The PDK used here is IHP SG13G2 with a modified .lib file: the timing, capacitance and power values were changed, while the .lef, .gds and wire RC files are unchanged. All results below are for the modified .lib, and differ from what the original PDK gives.

$ cat config.mk
export PLATFORM = ihp-sg13g2
export DESIGN_NAME = gpu_raster_engine
export DESIGN_NICKNAME = d
export VERILOG_FILES = /design/src/rtl/gpu_raster_engine.sv
export SDC_FILE = /design/constraint.sdc
export NUM_CORES = 1
export LEC_CHECK = 0
export ABC_AREA = 1
export BUFFER_PORTS_ARGS = -buffer_cell sg13g2_buf_2
export CAP_MARGIN = 40
export CORE_MARGIN = 24
export CORE_UTILIZATION = 38
export CTS_BUF_LIST = sg13g2_buf_4
export DETAILED_ROUTE_END_ITERATION = 6
export HOLD_SLACK_MARGIN = 0.08
export LIB_FILES = /design/modified/sg13g2_stdcell_typ_1p20V_25C.lib
export PLACE_DENSITY = 0.56
export SLEW_MARGIN = 0
export SYNTH_ARGS = -nofsm -noshare
export SYNTH_HDL_FRONTEND = slang
export SYNTH_SLANG_ARGS = --single-unit
$ cat constraint.sdc
create_clock -name clk -period 2.38 [get_ports clk]
set_clock_uncertainty 0.15 [all_clocks]
set_input_delay 0.238 -clock clk [delete_from_list [all_inputs] [get_ports clk]]
set_output_delay 0.238 -clock clk [all_outputs]
set_load 0.005 [all_outputs]
$ cat src/rtl/gpu_raster_engine.sv
//------------------------------------------------------------------------------
// gpu_raster_engine : row-major FILL / XOR / COPY rectangle engine on a pixel RAM port.
// Optional GPU_RASTER_CLIP_EN: clamp regions to the screen instead of rejecting them.
// Revision: 1.0
//------------------------------------------------------------------------------
`timescale 1ns/1ps
`default_nettype none

module gpu_raster_engine #(
    parameter int WIDTH  = 320,
    parameter int HEIGHT = 200,
    parameter int XW     = 9,
    parameter int YW     = 8,
    parameter int PW     = 1,
    parameter int RD_LAT = 1
) (
    input  logic          clk,
    input  logic          rst_n,
    input  logic          cmd_valid,
    output logic          cmd_ready,
    input  logic [1:0]    cmd_op,
    input  logic [XW-1:0] cmd_x1,
    input  logic [YW-1:0] cmd_y1,
    input  logic [XW-1:0] cmd_x2,
    input  logic [YW-1:0] cmd_y2,
    input  logic [XW-1:0] cmd_w,
    input  logic [YW-1:0] cmd_h,
    input  logic [PW-1:0] cmd_value,
    output logic [XW-1:0] mem_x,
    output logic [YW-1:0] mem_y,
    output logic          mem_rd_en,
    output logic          mem_wr_en,
    output logic [PW-1:0] mem_wr_data,
    input  logic [PW-1:0] mem_rd_data,
    output logic          busy,
    output logic          done,
    output logic          error
);

    typedef enum logic [1:0] {
        S_IDLE = 2'd0,
        S_WR   = 2'd1,
        S_RD   = 2'd2,
        S_WAIT = 2'd3
    } state_t;

    localparam logic [1:0]    OP_FILL  = 2'b00;
    localparam logic [1:0]    OP_XOR   = 2'b01;
    localparam logic [1:0]    OP_COPY  = 2'b10;
    localparam int            LW       = (RD_LAT > 1) ? $clog2(RD_LAT) : 1;
    localparam logic [LW-1:0] LAT_LAST = LW'(RD_LAT - 1);
    localparam logic [XW:0]   W_C      = (XW+1)'(WIDTH);
    localparam logic [YW:0]   H_C      = (YW+1)'(HEIGHT);
    localparam logic [XW:0]   X_ONE    = (XW+1)'(1);
    localparam logic [YW:0]   Y_ONE    = (YW+1)'(1);

    state_t        state_q, state_d;
    logic [1:0]    op_q, op_d;
    logic [PW-1:0] val_q, val_d;
    logic [PW-1:0] rd_cap_q, rd_cap_d;
    logic [XW-1:0] src_x_q, src_x_d, dst_x_q, dst_x_d, last_x_q, last_x_d, off_x_q, off_x_d;
    logic [YW-1:0] src_y_q, src_y_d, dst_y_q, dst_y_d, last_y_q, last_y_d, off_y_q, off_y_d;
    logic [LW-1:0] lat_q, lat_d;
    logic          done_q, done_d;
    logic          error_q, error_d;

    // Acceptance check, widened by one bit so coordinate sums cannot wrap.
    logic [XW:0]   x1_e, x2_e, w_e, span_w, last_w;
    logic [YW:0]   y1_e, y2_e, h_e, span_h, last_h;
    logic [XW-1:0] base_dx;
    logic [YW-1:0] base_dy;
    logic          cmd_ok, cmd_empty;
`ifdef GPU_RASTER_CLIP_EN
    logic [XW:0]   x2_clip, room_x1, room_x2;
    logic [YW:0]   y2_clip, room_y1, room_y2;
`endif

    always_comb begin
        x1_e      = {1'b0, cmd_x1};
        x2_e      = {1'b0, cmd_x2};
        w_e       = {1'b0, cmd_w};
        y1_e      = {1'b0, cmd_y1};
        y2_e      = {1'b0, cmd_y2};
        h_e       = {1'b0, cmd_h};
        span_w    = '0;
        span_h    = '0;
        cmd_ok    = 1'b0;
        cmd_empty = 1'b0;
        base_dx   = cmd_x1;
        base_dy   = cmd_y1;
`ifdef GPU_RASTER_CLIP_EN
        x2_clip = (x2_e >= W_C) ? W_C - X_ONE : x2_e;
        y2_clip = (y2_e >= H_C) ? H_C - Y_ONE : y2_e;
        room_x1 = (x1_e >= W_C) ? '0 : W_C - x1_e;
        room_x2 = (x2_e >= W_C) ? '0 : W_C - x2_e;
        room_y1 = (y1_e >= H_C) ? '0 : H_C - y1_e;
        room_y2 = (y2_e >= H_C) ? '0 : H_C - y2_e;
`endif
        case (cmd_op)
            OP_FILL, OP_XOR: begin
`ifdef GPU_RASTER_CLIP_EN
                cmd_ok    = 1'b1;
                cmd_empty = (x1_e > x2_clip) || (y1_e > y2_clip);
                span_w    = x2_clip - x1_e + X_ONE;
                span_h    = y2_clip - y1_e + Y_ONE;
`else
                cmd_ok = (x1_e <= x2_e) && (x2_e < W_C) && (y1_e <= y2_e) && (y2_e < H_C);
                span_w = x2_e - x1_e + X_ONE;
                span_h = y2_e - y1_e + Y_ONE;
`endif
            end
            OP_COPY: begin
                base_dx = cmd_x2;
                base_dy = cmd_y2;
`ifdef GPU_RASTER_CLIP_EN
                span_w = w_e;
                if (room_x1 < span_w) span_w = room_x1;
                if (room_x2 < span_w) span_w = room_x2;
                span_h = h_e;
                if (room_y1 < span_h) span_h = room_y1;
                if (room_y2 < span_h) span_h = room_y2;
                cmd_ok    = 1'b1;
                cmd_empty = (span_w == '0) || (span_h == '0);
`else
                cmd_ok = (w_e != '0) && (h_e != '0) &&
                         (x1_e + w_e <= W_C) && (x2_e + w_e <= W_C) &&
                         (y1_e + h_e <= H_C) && (y2_e + h_e <= H_C);
                span_w = w_e;
                span_h = h_e;
`endif
            end
            default: ;
        endcase
        last_w = span_w - X_ONE;
        last_h = span_h - Y_ONE;
    end

    // Spans never exceed the screen, so the top bit of the last-offset is dead.
    logic unused_span_msb;
    assign unused_span_msb = &{1'b0, last_w[XW], last_h[YW]};

    always_ff @(posedge clk or negedge rst_n) begin
        if (!rst_n) state_q <= S_IDLE;
        else        state_q <= state_d;
    end

    always_ff @(posedge clk or negedge rst_n) begin
        if (!rst_n) begin
            op_q     <= '0;
            val_q    <= '0;
            rd_cap_q <= '0;
            src_x_q  <= '0;
            src_y_q  <= '0;
            dst_x_q  <= '0;
            dst_y_q  <= '0;
            last_x_q <= '0;
            last_y_q <= '0;
            off_x_q  <= '0;
            off_y_q  <= '0;
            lat_q    <= '0;
            done_q   <= 1'b0;
            error_q  <= 1'b0;
        end else begin
            op_q     <= op_d;
            val_q    <= val_d;
            rd_cap_q <= rd_cap_d;
            src_x_q  <= src_x_d;
            src_y_q  <= src_y_d;
            dst_x_q  <= dst_x_d;
            dst_y_q  <= dst_y_d;
            last_x_q <= last_x_d;
            last_y_q <= last_y_d;
            off_x_q  <= off_x_d;
            off_y_q  <= off_y_d;
            lat_q    <= lat_d;
            done_q   <= done_d;
            error_q  <= error_d;
        end
    end

    always_comb begin
        state_d  = state_q;
        op_d     = op_q;
        val_d    = val_q;
        rd_cap_d = rd_cap_q;
        src_x_d  = src_x_q;
        src_y_d  = src_y_q;
        dst_x_d  = dst_x_q;
        dst_y_d  = dst_y_q;
        last_x_d = last_x_q;
        last_y_d = last_y_q;
        off_x_d  = off_x_q;
        off_y_d  = off_y_q;
        lat_d    = lat_q;
        done_d   = 1'b0;
        error_d  = error_q;
        case (state_q)
            S_IDLE: begin
                if (cmd_valid) begin
                    if (!cmd_ok) begin
                        error_d = 1'b1;
                        done_d  = 1'b1;
                    end else begin
                        error_d  = 1'b0;
                        op_d     = cmd_op;
                        val_d    = cmd_value;
                        src_x_d  = cmd_x1;
                        src_y_d  = cmd_y1;
                        dst_x_d  = base_dx;
                        dst_y_d  = base_dy;
                        last_x_d = last_w[XW-1:0];
                        last_y_d = last_h[YW-1:0];
                        off_x_d  = '0;
                        off_y_d  = '0;
                        if (cmd_empty)             done_d  = 1'b1;
                        else if (cmd_op == OP_FILL) state_d = S_WR;
                        else                        state_d = S_RD;
                    end
                end
            end
            S_RD: begin
                lat_d   = '0;
                state_d = S_WAIT;
            end
            S_WAIT: begin
                if (lat_q == LAT_LAST) begin
                    rd_cap_d = mem_rd_data;
                    state_d  = S_WR;
                end else begin
                    lat_d = lat_q + LW'(1);
                end
            end
            S_WR: begin
                state_d = (op_q == OP_FILL) ? S_WR : S_RD;
                if (off_x_q == last_x_q) begin
                    off_x_d = '0;
                    if (off_y_q == last_y_q) begin
                        state_d = S_IDLE;
                        done_d  = 1'b1;
                    end else begin
                        off_y_d = off_y_q + YW'(1);
                    end
                end else begin
                    off_x_d = off_x_q + XW'(1);
                end
            end
            default: state_d = S_IDLE;
        endcase
    end

    // Strobes and address decode straight from state so reset drops them at once.
    always_comb begin
        mem_x       = '0;
        mem_y       = '0;
        mem_rd_en   = 1'b0;
        mem_wr_en   = 1'b0;
        mem_wr_data = '0;
        case (state_q)
            S_RD: begin
                mem_rd_en = 1'b1;
                mem_x     = src_x_q + off_x_q;
                mem_y     = src_y_q + off_y_q;
            end
            S_WR: begin
                mem_wr_en = 1'b1;
                mem_x     = dst_x_q + off_x_q;
                mem_y     = dst_y_q + off_y_q;
                case (op_q)
                    OP_FILL: mem_wr_data = val_q;
                    OP_XOR:  mem_wr_data = rd_cap_q ^ val_q;
                    default: mem_wr_data = rd_cap_q;
                endcase
            end
            default: ;
        endcase
    end

    assign cmd_ready = (state_q == S_IDLE);
    assign busy      = (state_q != S_IDLE);
    assign done      = done_q;
    assign error     = error_q;

endmodule

`default_nettype wire

$ cat ihp-sg13g2_excerpts/config.mk
# From ihp-sg13g2/config.mk (excerpt)
# The design's config.mk overrides what is set with ?=.
export DONT_USE_CELLS += \
sg13g2_lgcp_1 \
sg13g2_sighold \
sg13g2_slgcp_1 \
sg13g2_dfrbp_2
export MIN_ROUTING_LAYER    ?= Metal2
export MAX_ROUTING_LAYER    ?= Metal5
$ cat ihp-sg13g2_excerpts/tech.lef
# From ihp-sg13g2/lef/sg13g2_tech.lef (excerpt)
LAYER Metal2
  TYPE ROUTING ;
  DIRECTION VERTICAL ;
  PITCH 0.48 ;
  WIDTH 0.20 ;
END Metal2
LAYER Metal3
  TYPE ROUTING ;
  DIRECTION HORIZONTAL ;
  PITCH 0.42 ;
  WIDTH 0.20 ;
END Metal3
LAYER Metal4
  TYPE ROUTING ;
  DIRECTION VERTICAL ;
  PITCH 0.48 ;
  WIDTH 0.20 ;
END Metal4
LAYER Metal5
  TYPE ROUTING ;
  DIRECTION HORIZONTAL ;
  PITCH 0.42 ;
  WIDTH 0.20 ;
END Metal5
# From ihp-sg13g2/lef/sg13g2_stdcell.lef (excerpt)
SITE CoreSite
  CLASS CORE ;
  SIZE 0.48 BY 3.78 ;
END CoreSite
$ cat ihp-sg13g2_excerpts/setRC.tcl
# From ihp-sg13g2/setRC.tcl (excerpt)
# Resistance in kohm and capacitance in pF, per um of wire. Final timing uses extracted values instead.
set_layer_rc -layer Metal2 -resistance 2.53519E-03 -capacitance 1.69121E-04
set_layer_rc -layer Metal3 -resistance 1.54329E-03 -capacitance 1.82832E-04
set_layer_rc -layer Metal4 -resistance 6.31424E-04 -capacitance 1.66454E-04
set_layer_rc -layer Metal5 -resistance 6.84051E-04 -capacitance 8.57431E-05
set_wire_rc -signal -resistance 2.07259E-03 -capacitance 1.73072E-04
set_wire_rc -clock -resistance 2.48603E-03 -capacitance 1.44812E-04
$ cat ihp-sg13g2_excerpts/modified/cells.lib
/* modified .lib (not the original values) */
/* An excerpt, not the whole library; the values are the modified ones that the flow read. Cells:
   for some kinds of gate, the type with the most instances after synthesis of the first run. It
   also covers part of the worst setup path after synthesis of the first run. Some of that path's
   arcs have their delay table, with only the index points near the path's slews and loads. Where
   several tables fit an arc's edges, the slowest sets its delay; tables that set no delay on this
   path are left out. The other tables are samples, cut to their first index points. Everything else
   is left out. */
/* /design/modified/sg13g2_stdcell_typ_1p20V_25C.lib (modified) */
library (sg13g2_stdcell_typ_1p20V_25C) {
  delay_model : table_lookup;
  capacitive_load_unit (1,pf);
  leakage_power_unit : "1pW";
  time_unit : "1ns";
  voltage_unit : "1V";
  input_threshold_pct_fall : 50;
  input_threshold_pct_rise : 50;
  nom_voltage : 1.2;
  output_threshold_pct_fall : 50;
  output_threshold_pct_rise : 50;
  slew_lower_threshold_pct_fall : 20;
  slew_lower_threshold_pct_rise : 20;
  slew_upper_threshold_pct_fall : 80;
  slew_upper_threshold_pct_rise : 80;
  power_lut_template (POWER_7x7ds1) {
    variable_1 : input_transition_time;
    variable_2 : total_output_net_capacitance;
  }
  lu_table_template (TIMING_DELAY_7x7ds1) {
    variable_1 : input_net_transition;
    variable_2 : total_output_net_capacitance;
  }
  power_lut_template (passive_POWER_7x1ds1) {
    variable_1 : input_transition_time;
  }
  cell (sg13g2_a21oi_1) {
    area : 9.072;
    cell_leakage_power : 139.662;
    pin (Y) {
      direction : "output";
      function : "!((A1*A2)+B1)";
      max_capacitance : 0.3;
    }
    pin (A1) {
      direction : "input";
      capacitance : 0.00262211;
    }
    pin (A2) {
      direction : "input";
      capacitance : 0.00265306;
    }
    pin (B1) {
      direction : "input";
      capacitance : 0.00250411;
    }
  }
  cell (sg13g2_a21oi_2) {
    area : 14.5152;
    pin (Y) {
      direction : "output";
      function : "!((A1*A2)+B1)";
      max_capacitance : 0.6;
      timing () {
        related_pin : "B1";
        timing_sense : negative_unate;
        timing_type : combinational;
        when : "(A1 * !A2)";
        cell_fall (TIMING_DELAY_7x7ds1) {
          index_1 ("0.0186, 0.0966, 0.174");
          index_2 ("0.001, 0.0468, 0.078");
          values ( \
            "0.0198402, 0.0731707, 0.107434", \
            "0.0390678, 0.118788, 0.156042", \
            "0.049296, 0.152838, 0.196641" \
          );
        }
      }
    }
    pin (A1) {
      direction : "input";
      capacitance : 0.00505734;
    }
    pin (A2) {
      direction : "input";
      capacitance : 0.00528984;
    }
    pin (B1) {
      direction : "input";
      capacitance : 0.0049069;
    }
  }
  cell (sg13g2_and2_1) {
    area : 9.072;
    cell_leakage_power : 149.995;
    pin (X) {
      direction : "output";
      function : "(A*B)";
      max_capacitance : 0.3;
    }
    pin (A) {
      direction : "input";
      capacitance : 0.00310192;
    }
    pin (B) {
      direction : "input";
      capacitance : 0.00309407;
    }
  }
  cell (sg13g2_and2_2) {
    area : 10.8864;
    pin (X) {
      direction : "output";
      function : "(A*B)";
      max_capacitance : 0.6;
      timing () {
        related_pin : "A";
        timing_sense : positive_unate;
        timing_type : combinational;
        cell_rise (TIMING_DELAY_7x7ds1) {
          index_1 ("0.0186, 0.0966");
          index_2 ("0.001, 0.0468");
          values ( \
            "0.097676, 0.190289", \
            "0.140946, 0.234561" \
          );
        }
      }
    }
    pin (A) {
      direction : "input";
      capacitance : 0.00309714;
    }
    pin (B) {
      direction : "input";
      capacitance : 0.00311493;
    }
  }
  cell (sg13g2_buf_1) {
    area : 7.2576;
    cell_leakage_power : 105.904;
    pin (X) {
      direction : "output";
      function : "A";
      max_capacitance : 0.3;
    }
    pin (A) {
      direction : "input";
      capacitance : 0.00233129;
    }
  }
  cell (sg13g2_buf_8) {
    area : 23.5872;
    pin (X) {
      direction : "output";
      function : "A";
      max_capacitance : 2.4;
      timing () {
        related_pin : "A";
        timing_sense : positive_unate;
        timing_type : combinational;
        cell_fall (TIMING_DELAY_7x7ds1) {
          index_1 ("0.0186, 0.0966");
          index_2 ("0.001, 0.1872");
          values ( \
            "0.0655624, 0.133727", \
            "0.104206, 0.173629" \
          );
        }
      }
    }
    pin (A) {
      direction : "input";
      capacitance : 0.00882275;
    }
  }
  cell (sg13g2_dfrbpq_1) {
    area : 48.9888;
    cell_leakage_power : 326.73;
    pin (Q) {
      direction : "output";
      function : "IQ";
      max_capacitance : 0.3;
      timing () {
        related_pin : "CLK";
        timing_sense : non_unate;
        timing_type : rising_edge;
        cell_fall (TIMING_DELAY_7x7ds1) {
          index_1 ("0.0186, 0.0966");
          index_2 ("0.001, 0.0234");
          values ( \
            "0.168171, 0.227939", \
            "0.209164, 0.26907" \
          );
        }
      }
    }
    pin (CLK) {
      direction : "input";
      capacitance : 0.0026035;
      internal_power () {
        rise_power (passive_POWER_7x1ds1) {
          index_1 ("0.0186, 0.0966");
          values ( \
            "0.00938978, 0.00906142" \
          );
        }
      }
    }
    pin (D) {
      direction : "input";
      capacitance : 0.00133444;
    }
    pin (RESET_B) {
      direction : "input";
      capacitance : 0.00478146;
    }
    ff (IQ,IQN) {
      clear : "RESET_B'";
      clocked_on : "CLK";
      next_state : "D";
    }
  }
  cell (sg13g2_inv_1) {
    area : 5.4432;
    cell_leakage_power : 71.1936;
    pin (Y) {
      direction : "output";
      function : "!(A)";
      max_capacitance : 0.3;
    }
    pin (A) {
      direction : "input";
      capacitance : 0.00249468;
    }
  }
  cell (sg13g2_inv_8) {
    area : 18.144;
    pin (Y) {
      direction : "output";
      function : "!(A)";
      max_capacitance : 2.4;
      timing () {
        related_pin : "A";
        timing_sense : negative_unate;
        timing_type : combinational;
        cell_rise (TIMING_DELAY_7x7ds1) {
          index_1 ("0.0186, 0.0966");
          index_2 ("0.001, 0.1872");
          values ( \
            "0.0179649, 0.0930907", \
            "0.0330546, 0.139716" \
          );
        }
      }
    }
    pin (A) {
      direction : "input";
      capacitance : 0.0195321;
    }
  }
  cell (sg13g2_nand2_1) {
    area : 7.2576;
    cell_leakage_power : 74.746;
    pin (Y) {
      direction : "output";
      function : "!(A*B)";
      max_capacitance : 0.3;
    }
    pin (A) {
      direction : "input";
      capacitance : 0.0026262;
    }
    pin (B) {
      direction : "input";
      capacitance : 0.00271009;
    }
  }
  cell (sg13g2_nand2_2) {
    area : 10.8864;
    pin (Y) {
      direction : "output";
      function : "!(A*B)";
      max_capacitance : 0.6;
      timing () {
        related_pin : "A";
        timing_sense : negative_unate;
        timing_type : combinational;
        cell_fall (TIMING_DELAY_7x7ds1) {
          index_1 ("0.0186, 0.0966, 0.174");
          index_2 ("0.001, 0.0468, 0.078");
          values ( \
            "0.0322004, 0.149045, 0.226183", \
            "0.0564505, 0.197067, 0.275142", \
            "0.0701329, 0.238778, 0.321642" \
          );
        }
      }
    }
    pin (A) {
      direction : "input";
      capacitance : 0.00508837;
    }
    pin (B) {
      direction : "input";
      capacitance : 0.00519895;
    }
  }
  cell (sg13g2_nor2_1) {
    area : 7.2576;
    cell_leakage_power : 84.582;
    pin (Y) {
      direction : "output";
      function : "!(A+B)";
      max_capacitance : 0.3;
      timing () {
        related_pin : "B";
        timing_sense : negative_unate;
        timing_type : combinational;
        cell_rise (TIMING_DELAY_7x7ds1) {
          index_1 ("0.0186, 0.0966, 0.174");
          index_2 ("0.001, 0.0234");
          values ( \
            "0.0326082, 0.154453", \
            "0.0536528, 0.186933", \
            "0.0650203, 0.217533" \
          );
        }
      }
      internal_power () {
        related_pin : "B";
        rise_power (POWER_7x7ds1) {
          index_1 ("0.0186, 0.0966, 0.174");
          index_2 ("0.001, 0.0234");
          values ( \
            "0.00130969, 0.00155465", \
            "0.00126078, 0.00140614", \
            "0.00135113, 0.00139317" \
          );
        }
      }
    }
    pin (A) {
      direction : "input";
      capacitance : 0.0040441;
    }
    pin (B) {
      direction : "input";
      capacitance : 0.00388235;
    }
  }
  cell (sg13g2_o21ai_1) {
    area : 9.072;
    cell_leakage_power : 97.5128;
    pin (Y) {
      direction : "output";
      function : "!((A1+A2)*B1)";
      max_capacitance : 0.3;
      timing () {
        related_pin : "A2";
        timing_sense : negative_unate;
        timing_type : combinational;
        cell_rise (TIMING_DELAY_7x7ds1) {
          index_1 ("0.0186, 0.0966, 0.174");
          index_2 ("0.001, 0.0234");
          values ( \
            "0.0514657, 0.1904", \
            "0.0773497, 0.221753", \
            "0.095517, 0.25238" \
          );
        }
      }
      internal_power () {
        related_pin : "B1";
        rise_power (POWER_7x7ds1) {
          index_1 ("0.0186, 0.0966, 0.174");
          index_2 ("0.001, 0.0234, 0.039");
          values ( \
            "0.00146722, 0.00191215, 0.00190555", \
            "0.00133435, 0.00170767, 0.00174143", \
            "0.00146281, 0.00158234, 0.00170048" \
          );
        }
      }
    }
    pin (A1) {
      direction : "input";
      capacitance : 0.00310183;
    }
    pin (A2) {
      direction : "input";
      capacitance : 0.00307335;
    }
    pin (B1) {
      direction : "input";
      capacitance : 0.00295286;
    }
  }
  cell (sg13g2_xnor2_1) {
    area : 14.5152;
    cell_leakage_power : 247.354;
    pin (Y) {
      direction : "output";
      function : "!(A^B)";
      max_capacitance : 0.3;
      timing () {
        related_pin : "B";
        timing_sense : positive_unate;
        timing_type : combinational;
        when : "A";
        cell_rise (TIMING_DELAY_7x7ds1) {
          index_1 ("0.0186, 0.0966, 0.174");
          index_2 ("0.001, 0.0234");
          values ( \
            "0.0673912, 0.133547", \
            "0.0993277, 0.166975", \
            "0.120462, 0.188995" \
          );
        }
      }
    }
    pin (A) {
      direction : "input";
      capacitance : 0.00528448;
    }
    pin (B) {
      direction : "input";
      capacitance : 0.00478301;
    }
  }
}
Results with the modified .lib:
After elaboration in Yosys (flattened, before gate mapping) --
Index checks and enable logic that the tools add are counted.
Word-level totals: output and inout port bits 24, register bits 77, input bits 58
Operators by class: bitwise gates (word level) 2, order comparisons 8, eq/ne operators 13, muxes and demuxes 35, add/subtract/negate cells 17, reduce and logical (&&, ||, !) cells 23
Operator list (number):
- case mux 9 bit (2 select lines) | 3
- case mux 8 bit (2 select lines) | 3
- two-way mux 8 bit | 5
- two-way mux 9 bit | 4
- adder 9 x 9 -> 10 bit | 2
- less-or-equal comparator 10 x 9 -> 1 bit (second input constant) | 2
- adder 8 x 8 -> 9 bit | 2
- adder 9 x 1 -> 9 bit (second input constant) | 2
- adder 9 bit | 2
- less-or-equal comparator 9 x 8 -> 1 bit (second input constant) | 2
- adder 8 x 1 -> 8 bit (second input constant) | 2
- adder 8 bit | 2
- two-way mux 2 bit | 7
- == test 9 bit | 1
- less-or-equal comparator 9 bit | 1
- less-than comparator 9 bit (second input constant) | 1
- AND reduction 3 bit | 3
- nonzero test 9 bit | 1
- subtractor 9 x 1 -> 9 bit (second input constant) | 1
- subtractor 9 bit | 1
- == test 8 bit | 1
- less-or-equal comparator 8 bit | 1
- logical AND 1 bit | 8
- less-than comparator 8 bit (second input constant) | 1
- 18 further kinds | 40

Logic depth before layout (Yosys ltp) --
Gate-level depths: netlist of the first run.
word-level depth 10, depth in mapped cells 21

Worst setup path before layout of the first run --
Ideal clock, no wire load.
kind reg-to-output, from reg state_q[1], to out mem_x[8], slack 0.309 ns, stages on the path, launching flop included 17, data required time 1.992 ns, buffers on the path 2, arrival time 1.683 ns, cell sequence dfrbpq_1 buf_16 inv_8 nand2_2 buf_8 o21ai_1 xnor2_1 and2_2 a21oi_2 o21ai_1 a21oi_2 o21ai_1 a21oi_2 o21ai_1 a21oi_2 xnor2_1 nor2_1
On the way: word-level cells in the longest chain between the ends 2, elaborated cells between the ends (all ways) 3, those cells by class eq/ne (2); mux (1)
Ends and longest elaborated chain:
- start, declared | RTL line 57 | state_t state_q, state_d;
- start signal, assigned | RTL line 144 | else state_q <= state_d;
- == test 2 x 1 -> 1 bit / == test 2 bit (equally long branches) | RTL line 258 | case (state_q)
- case mux 9 bit (2 select lines) (*) | RTL line 258
- end, declared | RTL line 29 | output logic [XW-1:0] mem_x,
Every way passes the cells marked *; elsewhere a longest branch is shown, timed or not.

Final worst setup path of the first run --
from reg state_q[1], to out mem_x[7]
The elaborated chain is that of the path after synthesis.

Use of the excerpt's cells after synthesis of the first run --
Instances and area:
- nor2_1 | number 189, area 1371.7 sq um
- nand2_1 | number 159, area 1154.0 sq um
- o21ai_1 | number 142, area 1288.2 sq um
- inv_1 | number 137, area 745.7 sq um
- dfrbpq_1 | number 76, area 3723.1 sq um
- a21oi_1 | number 73, area 662.3 sq um
- xnor2_1 | number 58, area 841.9 sq um
- buf_1 | number 22, area 159.7 sq um
- buf_8 | number 7, area 165.1 sq um
- a21oi_2 | number 7, area 101.6 sq um
- and2_1 | number 4, area 36.3 sq um
- nand2_2 | number 3, area 32.7 sq um
- inv_8 | number 1, area 18.1 sq um
- and2_2 | number 1, area 10.9 sq um
- other types (18) | number 164, area 1797.4 sq um
- all cells | number 1043, area 12108.6 sq um

Slew, load and delay along the worst setup path after synthesis of the first run --
Ideal clock, no wire load.
Launch: kind reg-to-output, clock arrival at the launching flip-flop 0.0000 ns
Arcs:
- dfrbpq_1 | pins CLK->Q, transitions rise->fall, input slew 0.0000 ns, load capacitance 0.0173 pF, cell delay 0.2018 ns
- buf_16 | pins A->X, transitions fall->fall, input slew 0.0666 ns, load capacitance 0.0364 pF, cell delay 0.0960 ns
- inv_8 | pins A->Y, transitions fall->rise, input slew 0.0254 ns, load capacitance 0.0092 pF, cell delay 0.0227 ns
- nand2_2 | pins A->Y, transitions rise->fall, input slew 0.0153 ns, load capacitance 0.0087 pF, cell delay 0.0506 ns
- buf_8 | pins A->X, transitions fall->fall, input slew 0.0526 ns, load capacitance 0.0289 pF, cell delay 0.0927 ns
- o21ai_1 | pins A2->Y, transitions fall->rise, input slew 0.0286 ns, load capacitance 0.0102 pF, cell delay 0.1120 ns
- xnor2_1 | pins B->Y, transitions rise->rise, input slew 0.1197 ns, load capacitance 0.0064 pF, cell delay 0.1218 ns
- and2_2 | pins A->X, transitions rise->rise, input slew 0.0958 ns, load capacitance 0.0090 pF, cell delay 0.1569 ns
- a21oi_2 | pins B1->Y, transitions rise->fall, input slew 0.0470 ns, load capacitance 0.0084 pF, cell delay 0.0371 ns
- o21ai_1 | pins A2->Y, transitions fall->rise, input slew 0.0561 ns, load capacitance 0.0108 pF, cell delay 0.1262 ns
- a21oi_2 | pins A1->Y, transitions rise->fall, input slew 0.1276 ns, load capacitance 0.0084 pF, cell delay 0.0891 ns
- o21ai_1 | pins A2->Y, transitions fall->rise, input slew 0.0614 ns, load capacitance 0.0108 pF, cell delay 0.1281 ns
- a21oi_2 | pins A1->Y, transitions rise->fall, input slew 0.1280 ns, load capacitance 0.0084 pF, cell delay 0.0892 ns
- o21ai_1 | pins A2->Y, transitions fall->rise, input slew 0.0614 ns, load capacitance 0.0099 pF, cell delay 0.1222 ns
- a21oi_2 | pins A1->Y, transitions rise->fall, input slew 0.1203 ns, load capacitance 0.0048 pF, cell delay 0.0778 ns
- xnor2_1 | pins B->Y, transitions fall->fall, input slew 0.0507 ns, load capacitance 0.0038 pF, cell delay 0.0956 ns
- nor2_1 | pins B->Y, transitions fall->rise, input slew 0.0476 ns, load capacitance 0.0050 pF, cell delay 0.0630 ns
At the end point: arrival time 1.6826 ns, data required time 1.9920 ns, slack 0.3094 ns

Results with the modified .lib:
==> key figures, run 1 <==
Run status
  – Outcome: finished with violations
  – Violated checks: max-fanout violations, negative setup slack

STA
  – Min Hold Slack: between 100 and 150 ps
  – Worst-Margin Slew: 251 ps
  – Fin worst setup slack: -111 ps
  – Final setup vio count: 4
  – Unrepaired setup endpoints after global routing: true
  – Tcrit/Tclk final: 1.05
  – Max-fanout violation count: 1
  – Final Hold Vio Count: 0
  – Fmax: between 0.4 and 0.5 GHz
  – Slew headroom: 0.900
  – Tmin final: 2490 ps
  – Final Max Slew Viols: 0

Power and ir drop
  – Final Total Pwr: 4.91 mW
  – Worst IR Drop VDD: 22.5 mV
  – Power Density: 346 mW/mm^2
  – Switching share of total power: 0.378
  – Sequential power share: 0.485
  – Leakage: 878 nW
  – Clock share of power: 0.090
  – NetSw: 1.85 mW
  – P_int: 3.05 mW
  – Comb pwr share: 0.425

Final layout
  – Most frequent cells in the layout: nor2_1, nand2_1, o21ai_1
  – Fillers: 2019
  – Multi-input logic area: 0.00716 sq mm
  – Area Overhead vs Synth: 17.0%
  – Final core utilization: 0.458
  – Most common cell after layout, fill and taps aside: nor2_1
  – Reg area: 0.00373 sq mm
  – Antenna cell count: 0
  – Non-filler cells, final: between 1000 and 1500
  – Fraction of layout cells with a size suffix above 1: 0.139
  – Final net count: 1297

Yosys
  – Main combinational cell family by area after synthesis: simple AND/OR/NAND/NOR gates
  – Syn Inst Count: 1043
  – Post-synth net total: 1101
  – Yosys top cell area share: 0.307
  – Simple-gate share of the synthesized area: 0.295
  – Synth area leader: dfrbpq_1
  – Number of synthesis warnings: 1
  – Top post-synthesis cells by area: dfrbpq_1, nor2_1, o21ai_1
  – FF+latch count, synth: 76
  – Post-synthesis xor/xnor area fraction: 0.101
  – Distinct cells, synth: 32
  – Seq/Total Area, Yosys: 0.307
  – Mapped cell area: 0.0121 sq mm
  – Mux cell area share after synthesis: 0
  – Syn_area_per_cell: 11.6 sq um
  – Post-synthesis compound-gate area fraction: 0.188

Clock network
  – CTS tree: built
  – Htree depth: 4
  – Worst skew pair latency: 300 ps
  – Clock tree sinks: 76
  – Clock transition at path regs: 50 ps
  – Root buf cell: buf_4
  – Clock buffer depth: 2
  – Number of CTS-inserted buffers: 17

Setup path
  – Critical path's top delay family: compound AO/OA/AOI/OAI gates
  – Crit end category: output pin
  – CP Max Fanout: 5
  – Slowest CP cell: dfrbpq_2
  – Crit-path max cell delay: approximately 230 ps
  – Req. time, crit path: 1990 ps
  – CP Cell Sequence: inv_8 > nand2_2 > buf_2 > buf_8 > o21ai_1 > xnor2_1 > and2_2 > a21oi_2 > o21ai_1 > a21oi_2 > o21ai_1 > a21oi_2 > o21ai_1 > buf_1 > xor2_1 > nor2_1 > buf_2
  – Startpoint type of the worst setup path: flop
  – CP most frequent cell: o21ai_1
  – Buf/Inv on CP: 5
  – Critical path class: reg -> out
  – Crit path DAT: ~2100 ps

Floorplan
  – Tapcell Cnt: 0
  – Die ar.: 0.0513 sq mm
  – Starting Density: 0.391
  – Die H: around 230 um
  – Row cnt: 46
  – Core Footprint: around 0.031 sq mm
  – Die Width: 227 um
  – Ports: about 80

Drt
  – Final WL: 26.0 mm
  – DR iter-0 viols: 239
  – DRT antenna net count: 0
  – DRC Markers: 0
  – Detailed-route via count: approximately 6700
  – TritonRoute pass-1 iters: 4
  – Vias/cell: 5.39
  – WL/cell: 20.9 um

Placed design
  – IO Port Bufs: 81
  – Hpwl dp: 21.5 mm
  – Final Wtd Congestion: 0.503
  – Place WS: -14.0 ps
  – Dpl cells: 1147

GRT
  – Total congestion overflow: 0
  – GR Util All Layers: 0.0678
  – Vias in the first global route: around 6800
  – Initial antenna violation count: 0
  – First-pass GRT wire length: 40.8 mm
  – Largest net degree at the start of global routing: 17

Min path
  – Worst Hold Class: in -> reg

Job
  – Max_cap viols: 0
final timing paths:
path | from | end | slack, ps | cells after the start
min reg2reg | dst_y_q[5] | dst_y_q[5] | 160 | 2
max reg2reg | off_y_q[0] | off_y_q[6] | 720 | 9
min in group asynchronous | rst_n | rd_cap_q | 440 | 2
min | cmd_x2[1] | dst_x_q[1] | 100 | 5
max | state_q[1] | mem_x[7] | -110 | 17
max in group asynchronous | rst_n | src_y_q[4] | 960 | 5
worst reg2reg max path, stage by stage, from the launching register on:
cell and delay [ps]:
dfrbpq_1 230, buf_1 180, xnor2_1 130, nand4_1 150, nor3_1 190, nor3_1 80
nand2b_2 210, buf_2 130, nor2_1 50, a21oi_1 40
state kept, by name (all words and copies together), names as in the netlist:
| signal | cells |
|---|---|
| op_q | 2 |
| val_q | 1 |
| error | 1 |
| rd_cap_q | 1 |
| dst_x_q | 9 |
| dst_y_q | 8 |
| src_y_q | 8 |
| off_x_q | 9 |
| src_x_q | 9 |
| state_q | 2 |
| off_y_q | 8 |
| last_x_q | 9 |
| done | 1 |
| last_y_q | 8 |
cell type report:
type,count,area share
Clock buffer,17,0.0174
Clock inverter,4,0.00154
Inverter,143,0.0574
Multi-Input combinational cell,782,0.505
Sequential cell,76,0.263
Timing Repair Buffer,219,0.156
synth_stat cells, drive strengths merged:
master  instances
buf            42
and2            5
nand3b          8
xnor2          58
nand3          14
dfrbpq         76
nor2b          30
nand2         162
nand4           3
nor4            5
nor3           20
xor2           26
a22oi          18
o21ai         142
a21oi          80
a21o            2
inv           143
and3            1
nor2          189
nand2b         19
logic make-up after synthesis:
group / after synthesis
AND/OR/NAND/NOR: 456
buffers and inverters: 185
XOR/XNOR: 84
AO/OA/AOI/OAI: 242
flip-flops: 76
timing repair:
action / CTS / global route
endpoints found under the hold margin: 40 / 2
gates resized for setup: 7 / 50
setup endpoints to repair: 12 / 84
hold buffers: 24 / 1
setup buffers: 53 / 26
pin swaps: 15 / 34
power groups by stage:
stage,Combinational (mW),Sequential [mW],Clock (mW)
after global placement,1.87,2.40,0
after global routing,2.43,2.43,0.508
after CTS,2.08,2.39,0.456
after floorplan,1.33,2.31,0
after detailed placement,1.89,2.40,0
final,2.09,2.38,0.441
routing by layer:
metal	vias to the layer above	routed length, um	track usage
Metal1	3770	-	-
Metal2	2842	12800	0.153
Metal3	75	12700	0.121
Metal4	0	458	0
Metal5	-	0	0
metrics by stage:
| stage | cell area, sq um | TNS (ps) |
|---|---|---|
| 3_3_place_gp | 12900 | 0 |
| 5_1_grt | 14200 | -1760 |
| 4_1_cts | 14000 | -440 |
| 6_report | 14200 | -318 |
| 3_5_place_dp | 12900 | -34.8 |
| 2_1_floorplan | 12100 | 0 |
Note: power is estimated with default switching activity, not from simulation.
==> run 2: changes to the inputs <==
--- a/config.mk
+++ b/config.mk
@@ -8,13 +8,15 @@
 export ABC_AREA = 1
 export BUFFER_PORTS_ARGS = -buffer_cell sg13g2_buf_2
 export CAP_MARGIN = 40
+export CELL_PAD_IN_SITES_DETAIL_PLACEMENT = 1
+export CELL_PAD_IN_SITES_GLOBAL_PLACEMENT = 2
 export CORE_MARGIN = 24
-export CORE_UTILIZATION = 38
+export CORE_UTILIZATION = 37
 export CTS_BUF_LIST = sg13g2_buf_4
 export DETAILED_ROUTE_END_ITERATION = 6
 export HOLD_SLACK_MARGIN = 0.08
 export LIB_FILES = /design/modified/sg13g2_stdcell_typ_1p20V_25C.lib
-export PLACE_DENSITY = 0.56
+export PLACE_DENSITY = 0.84
 export SLEW_MARGIN = 0
 export SYNTH_ARGS = -nofsm -noshare
 export SYNTH_HDL_FRONTEND = slang
Results with the modified .lib:
==> run 2 against run 1 <==
Net effect: critical path type unchanged; largest power group unchanged; count of clock-buffer cells in the layout stayed put; register-to-register slack worse by 40 ps; sequential share of layout area is 0.055 points higher; sequential power hardly changed; wire length is 9.0% higher; combinational power is 4% higher; the flow still finishes with violations (max-fanout violations, negative setup slack); largest cell class unchanged; worst hold slack worse by 28 ps; setup slack worse by 140 ps; flip-flop and latch count stayed put.
==> key figures, run 2 (same netlist as run 1, synthesis figures left out) <==
Final layout
  – Fillers: 2503 (+24%)
  – Fraction of layout cells with a size suffix above 1: 0.143 (+0.00322)
  – Area Overhead vs Synth: 16.7%
  – Final core utilization: 0.441 (-0.0168)
  – Most common cell after layout, fill and taps aside: nor2_1
  – Final net count: 1304 (+0.54%)
  – Multi-input logic area: 0.00718 sq mm (+0.28%)
  – Most frequent cells in the layout: nor2_1, nand2_1, o21ai_1
  – Reg area: 0.00372 sq mm (about the same)
  – Non-filler cells, final: 1248 (+0.56%)
  – Antenna cell count: 0 (unchanged)

STA
  – Slew headroom: 0.906 (+0.00650)
  – Min Hold Slack: 73.5 ps (-27.9 ps)
  – Final Max Slew Viols: 0 (unchanged)
  – Final Hold Vio Count: 0 (unchanged)
  – Max-fanout violation count: 1 (unchanged)
  – Fin worst setup slack: -251 ps (-141 ps)
  – Tcrit/Tclk final: 1.11 (+0.0591)
  – Total negative slack: -900 ps (-582 ps)
  – Final setup vio count: 6 (+2)
  – Fmax: 0.380 GHz (-5.3%)
  – Worst-Margin Slew: 235 ps (-16.3 ps)
  – Unrepaired setup endpoints after global routing: true
  – Tmin final: 2630 ps (+141 ps)

Drt
  – Detailed-route via count: 6864 (+2.6%)
  – DRC Markers: 0 (unchanged)
  – WL/cell: 22.7 um (+8.4%)
  – Vias/cell: 5.50 (+2.1%)
  – Final WL: 28.3 mm (+9.0%)
  – TritonRoute pass-1 iters: 4 (unchanged)
  – DR iter-0 viols: 192 (-20%)
  – DRT antenna net count: 0 (unchanged)

Power and ir drop
  – Power Density: 355 mW/mm^2 (+2.4%)
  – Worst IR Drop VDD: 14.4 mV (-36%)
  – Leakage: 840 nW (-4.4%)

Floorplan
  – Die H: 229 um (+1.1%)
  – Die Width: 229 um (+1.1%)
  – Core Footprint: 0.0321 sq mm (+3.6%)
  – Tapcell Cnt: 0 (unchanged)
  – Row cnt: 47 (+2.2%)
  – Starting Density: 0.378 (-0.0134)
  – Die ar.: 0.0524 sq mm (+2.1%)
  – Ports: 82 (unchanged)

Run status
  – Outcome: finished with violations
  – Violated checks: max-fanout violations, negative setup slack

Placed design
  – Hpwl dp: 23.2 mm (+8.0%)
  – Final Wtd Congestion: 0.489 (-2.6%)
  – IO Port Bufs: 81 (unchanged)
  – Dpl cells: 1146 (-0.087%)

Clock network
  – Clock tree sinks: 76 (unchanged)
  – Number of CTS-inserted buffers: 17 (unchanged)
  – Htree depth: 4 (unchanged)
  – Clock transition at path regs: 40 ps (about the same)
  – Clock buffer depth: 2 (unchanged)
  – Worst skew pair latency: 310 ps (about the same)
  – CTS tree: built
  – Root buf cell: buf_4

Job
  – Max_cap viols: 0 (unchanged)

Setup path
  – Startpoint type of the worst setup path: flop
  – CP Cell Sequence: inv_8 > nand2_2 > buf_8 > o21ai_1 > nand2_2 > nor2_1 > a21oi_2 > o21ai_1 > and2_2 > a21oi_2 > o21ai_1 > nand2_1 > inv_2 > nor2_2 > nor2b_2 > nor2_2 > xnor2_1 > nor2_2 > buf_2
  – Crit-path max cell delay: 230 ps (about the same)
  – Req. time, crit path: 1990 ps (about the same)
  – Crit end category: output pin
  – Slowest CP cell: dfrbpq_2
  – Critical path class: reg -> out
  – Crit path DAT: 2240 ps (+140 ps)
  – CP Max Fanout: 6 (+1)

GRT
  – Initial antenna violation count: 0 (unchanged)
  – First-pass GRT wire length: 45.0 mm (+10%)
  – Total congestion overflow: 0 (unchanged)
  – GR Util All Layers: 0.0729 (+0.00511)
  – Largest net degree at the start of global routing: 17 (unchanged)
  – Vias in the first global route: 7503 (+10%)

Min path
  – Worst Hold Class: in -> reg
[run 2: area by class of cell]
type	instances	area share
clock buffers	17	0.0175
clock inverters	4	0.00154
inverters	143	0.0576
multi-input cells	782	0.508
flip-flops and latches	76	0.264
repair buffers	226	0.152
[run 2: worst paths after layout]
| path | endpoint | slack (ps) | start | cells past startpoint |
|---|---|---|---|---|
| setup reg to reg | off_y_q[7] | 680 | off_y_q[0] | 15 |
| min in group asynchronous | off_y_q[1] | 410 | rst_n | 2 |
| max in group asynchronous | src_x_q[7] | 1000 | rst_n | 5 |
| hold / removal | dst_x_q[2] | 70 | cmd_x1[2] | 3 |
| setup / recovery | mem_y[7] | -250 | state_q[1] | 19 |
| hold reg to reg | dst_x_q[5] | 160 | dst_x_q[5] | 2 |
[run 2: power breakdown]
| group | total, mW | internal, mW | switching, mW |
|---|---|---|---|
| combinational | 2.18 | 0.780 | 1.40 |
| sequential | 2.38 | 2.13 | 0.253 |
| clock | 0.445 | 0.165 | 0.280 |
| total | 5.01 | 3.07 | 1.94 |
[run 2: stage by stage]
| stage | setup WS (ps) | power [mW] | cell area, sq um |
|---|---|---|---|
| after floorplan | 309 | 3.64 | 12100 |
| after global placement | -67.9 | 4.27 | 12800 |
| after detailed placement | -147 | 4.33 | 12800 |
| after CTS | -240 | 5.00 | 14000 |
| after global routing | -450 | 5.48 | 14100 |
| final | -251 | 5.01 | 14100 |
[run 2: critical path, delay by kind of cell (launching register included)]
family          cells  cell delay, ps
buf+inv             4             300
simple gates        9             820
compound gates      5             470
xor+xnor            1             110
flops               1             230
[run 2: metal layers]
metal   GRT usage  up-vias  routed length (um)
Metal5          0        -                   0
Metal4          0        0                 201
Metal3      0.129       38               13500
Metal2      0.166     3049               14600
Metal1          -     3777                   -
[run 2: timing repair]
| action | 4_1_cts | 5_1_grt |
|---|---|---|
| setup endpoints to repair | 12 | 85 |
| hold buffers | 25 | 4 |
| setup buffers | 59 | 20 |
| pin swaps | 13 | 22 |
| endpoints found under the hold margin | 40 | 7 |
| gates resized for setup | 12 | 42 |
==> run 3: changes to the inputs <==
--- a/config.mk
+++ b/config.mk
@@ -17,6 +17,7 @@
 export HOLD_SLACK_MARGIN = 0.08
 export LIB_FILES = /design/modified/sg13g2_stdcell_typ_1p20V_25C.lib
 export PLACE_DENSITY = 0.84
+export RECOVER_POWER = 100
 export SLEW_MARGIN = 0
 export SYNTH_ARGS = -nofsm -noshare
 export SYNTH_HDL_FRONTEND = slang
Results with the modified .lib:
==> run 3 against run 2 <==
Net effect: the flow still finishes with violations (max-fanout violations, negative setup slack); flip-flop and latch count unchanged; combinational power about the same; design area down 0.24%; setup slack better by 6.5 ps; sequential share of layout area up 0.064 points; global-route usage unchanged.
==> key figures, run 3 (same netlist as run 1, synthesis figures left out) <==
STA
  – Unrepaired setup endpoints after global routing: true
  – Final Max Slew Viols: 0 (unchanged)
  – Final setup vio count: 68 (+62)
  – Worst-Margin Slew: 268 ps (+33.4 ps)
  – Tcrit/Tclk final: 1.10 (-0.00274)
  – Final Hold Vio Count: 0 (unchanged)
  – Fin worst setup slack: -245 ps (+6.52 ps)
  – Max-fanout violation count: 1 (unchanged)
  – Fmax: 0.381 GHz (+0.25%)
  – Slew headroom: 0.893 (-0.0133)
  – Tmin final: 2620 ps (-6.52 ps)

Floorplan
  – Row cnt: 47 (unchanged)
  – Core Footprint: 0.0321 sq mm (unchanged)
  – Starting Density: 0.378 (unchanged)
  – Die H: 229 um (unchanged)
  – Tapcell Cnt: 0 (unchanged)
  – Ports: 82 (unchanged)
  – Die Width: 229 um (unchanged)
  – Die ar.: 0.0524 sq mm (unchanged)

Setup path
  – Reg2reg start: off_y_q[0]
  – RR Endpoint: off_y_q[7]
  – Critical path class: reg -> out
  – Worst R2R Setup Slack: 680 ps (about the same)
  – Req. time, crit path: 1990 ps (about the same)
  – Crit path DAT: 2240 ps (about the same)
  – CP Max Fanout: 6 (unchanged)
  – R2r worst-path depth: 15 (unchanged)
  – Crit end category: output pin
  – Startpoint type of the worst setup path: flop

Min path
  – Hold Path Sink: dst_x_q[2]
  – Hold Crit Start: cmd_x1[2]
  – Hold path depth: 3 (unchanged)
  – Worst Hold Class: in -> reg

Final layout
  – Finished Cell Area: 0.0141 sq mm (-0.24%)
  – Reg area: 0.00372 sq mm (unchanged)
  – Most frequent cells in the layout: nor2_1, nand2_1, o21ai_1
  – Most common cell after layout, fill and taps aside: nor2_1
  – Multi-input logic area: 0.00717 sq mm (-0.15%)
  – Area Overhead vs Synth: 16.5%
  – Antenna cell count: 0 (unchanged)
  – Fraction of layout cells with a size suffix above 1: 0.131 (-0.0120)
  – Fillers: 2511 (+0.32%)
  – Final core utilization: 0.440 (-0.00107)
  – Final net count: 1304 (unchanged)

Placed design
  – Final Wtd Congestion: 0.489 (unchanged)
  – IO Port Bufs: 81 (unchanged)
  – Place WS: -147 ps (unchanged)
  – Hpwl dp: 23.2 mm (unchanged)
  – Placed instance area: 0.0128 sq mm (unchanged)

Run status
  – Outcome: finished with violations
  – Violated checks: max-fanout violations, negative setup slack

Power and ir drop
  – Worst IR Drop VDD: 14.4 mV (+0.12%)
  – Power Density: 355 mW/mm^2 (about the same)
  – Leakage: 840 nW (about the same)
  – Final Total Pwr: 5.00 mW (-0.20%)

GRT
  – Initial antenna violation count: 0 (unchanged)
  – Total congestion overflow: 0 (unchanged)
  – GR Util All Layers: 0.0729 (unchanged)
  – First-pass GRT wire length: 45.0 mm (unchanged)
  – Vias in the first global route: 7503 (unchanged)
  – Largest net degree at the start of global routing: 17 (unchanged)

Drt
  – Vias/cell: 5.51 (+0.17%)
  – Metal4 wire len: 134 um (-33%)
  – Final WL: 28.3 mm (about the same)
  – Detailed-route via count: 6876 (+0.17%)
  – WL Metal3: 13.5 mm (about the same)
  – DRT antenna net count: 0 (unchanged)
  – DRC Markers: 0 (unchanged)
  – WL Metal2: 14.6 mm (+0.43%)
  – DR iter-0 viols: 188 (-2.1%)
  – WL/cell: 22.7 um (about the same)
  – TritonRoute pass-1 iters: 4 (unchanged)

Clock network
  – Root buf cell: buf_4
  – Htree depth: 4 (unchanged)
  – Clock transition at path regs: 40 ps (about the same)
  – CTS tree: built
  – Worst skew pair latency: 310 ps (about the same)
  – Clock tree sinks: 76 (unchanged)
  – Number of CTS-inserted buffers: 17 (unchanged)
  – Clock buffer depth: 2 (unchanged)

Job
  – Max_cap viols: 0 (unchanged)
## run 3: cell types whose count changed in the layout (fill, tap and decap cells not counted)
cell	before	now
inv_1	135	138
nor2b_1	27	28
nor3_1	16	17
buf_2	100	90
nor2b_2	3	2
inv_2	10	7
buf_1	92	102
nor3_2	4	3
## run 3: worst max-delay path, cell delays in order, from the launching register on
cell	delay [ps]
dfrbpq_2	230
inv_8	30
nand2_2	120
buf_8	120
o21ai_1	160
nand2_2	110
nor2_1	90
a21oi_2	50
o21ai_1	110
and2_2	170
a21oi_2	40
o21ai_1	110
nand2_1	90
inv_2	50
nor2_2	30
nor2b_2	70
nor2_2	40
xnor2_1	110
nor2_2	90
buf_2	100
## run 3: how the worst max path moves through the flow
stage / from / end / slack (ps) / cells after the start
final: state_q[1] / mem_y[7] / -240 / 19
after global routing: state_q[1] / mem_y[7] / -450 / 19
after CTS: state_q[1] / mem_x[8] / -240 / 17
after detailed placement: cmd_h[0] / src_x_q[5] / -150 / 18
after global placement: state_q[1] / mem_x[8] / -70 / 15
after floorplan: state_q[1] / mem_x[8] / 310 / 16
## run 3: final cells by class
| type | instances | share of cell area |
|---|---|---|
| multi-input cells | 782 | 0.508 |
| flip-flops and latches | 76 | 0.264 |
| inverters | 143 | 0.0574 |
| clock inverters | 4 | 0.00154 |
| repair buffers | 226 | 0.151 |
| clock buffers | 17 | 0.0175 |
## run 3: per-stage QoR
step                hold slack (ps)  setup TNS [ps]  cells
CTS                            95.6           -1850   1249
global placement                145           -89.3   1145
floorplan                       132               0   1043
finish                         73.7           -5660   1248
global route                   88.3          -24130   1248
detailed placement              150           -1540   1146
## run 3: where the power goes
part	switching (mW)	internal, mW
Combinational	1.40	0.772
Clock	0.279	0.165
Sequential	0.252	2.13
## run 3: repair_timing
item                       in CTS  in global routing
hold endpoints to repair       40                  7
setup buffers                  59                 20
setup endpoints to repair      12                 85
cloned                          0                  0
pin swaps                      13                 22
resized for setup              12                 42
hold buffers                   25                  4
## run 3: routing by layer
layer / up-vias / track usage / share of wire
Metal2: 3053 / 0.166 / 0.52
Metal5: - / 0 / 0
Metal4: 0 / 0 / 0.0047
Metal3: 45 / 0.129 / 0.48
Metal1: 3778 / - / -
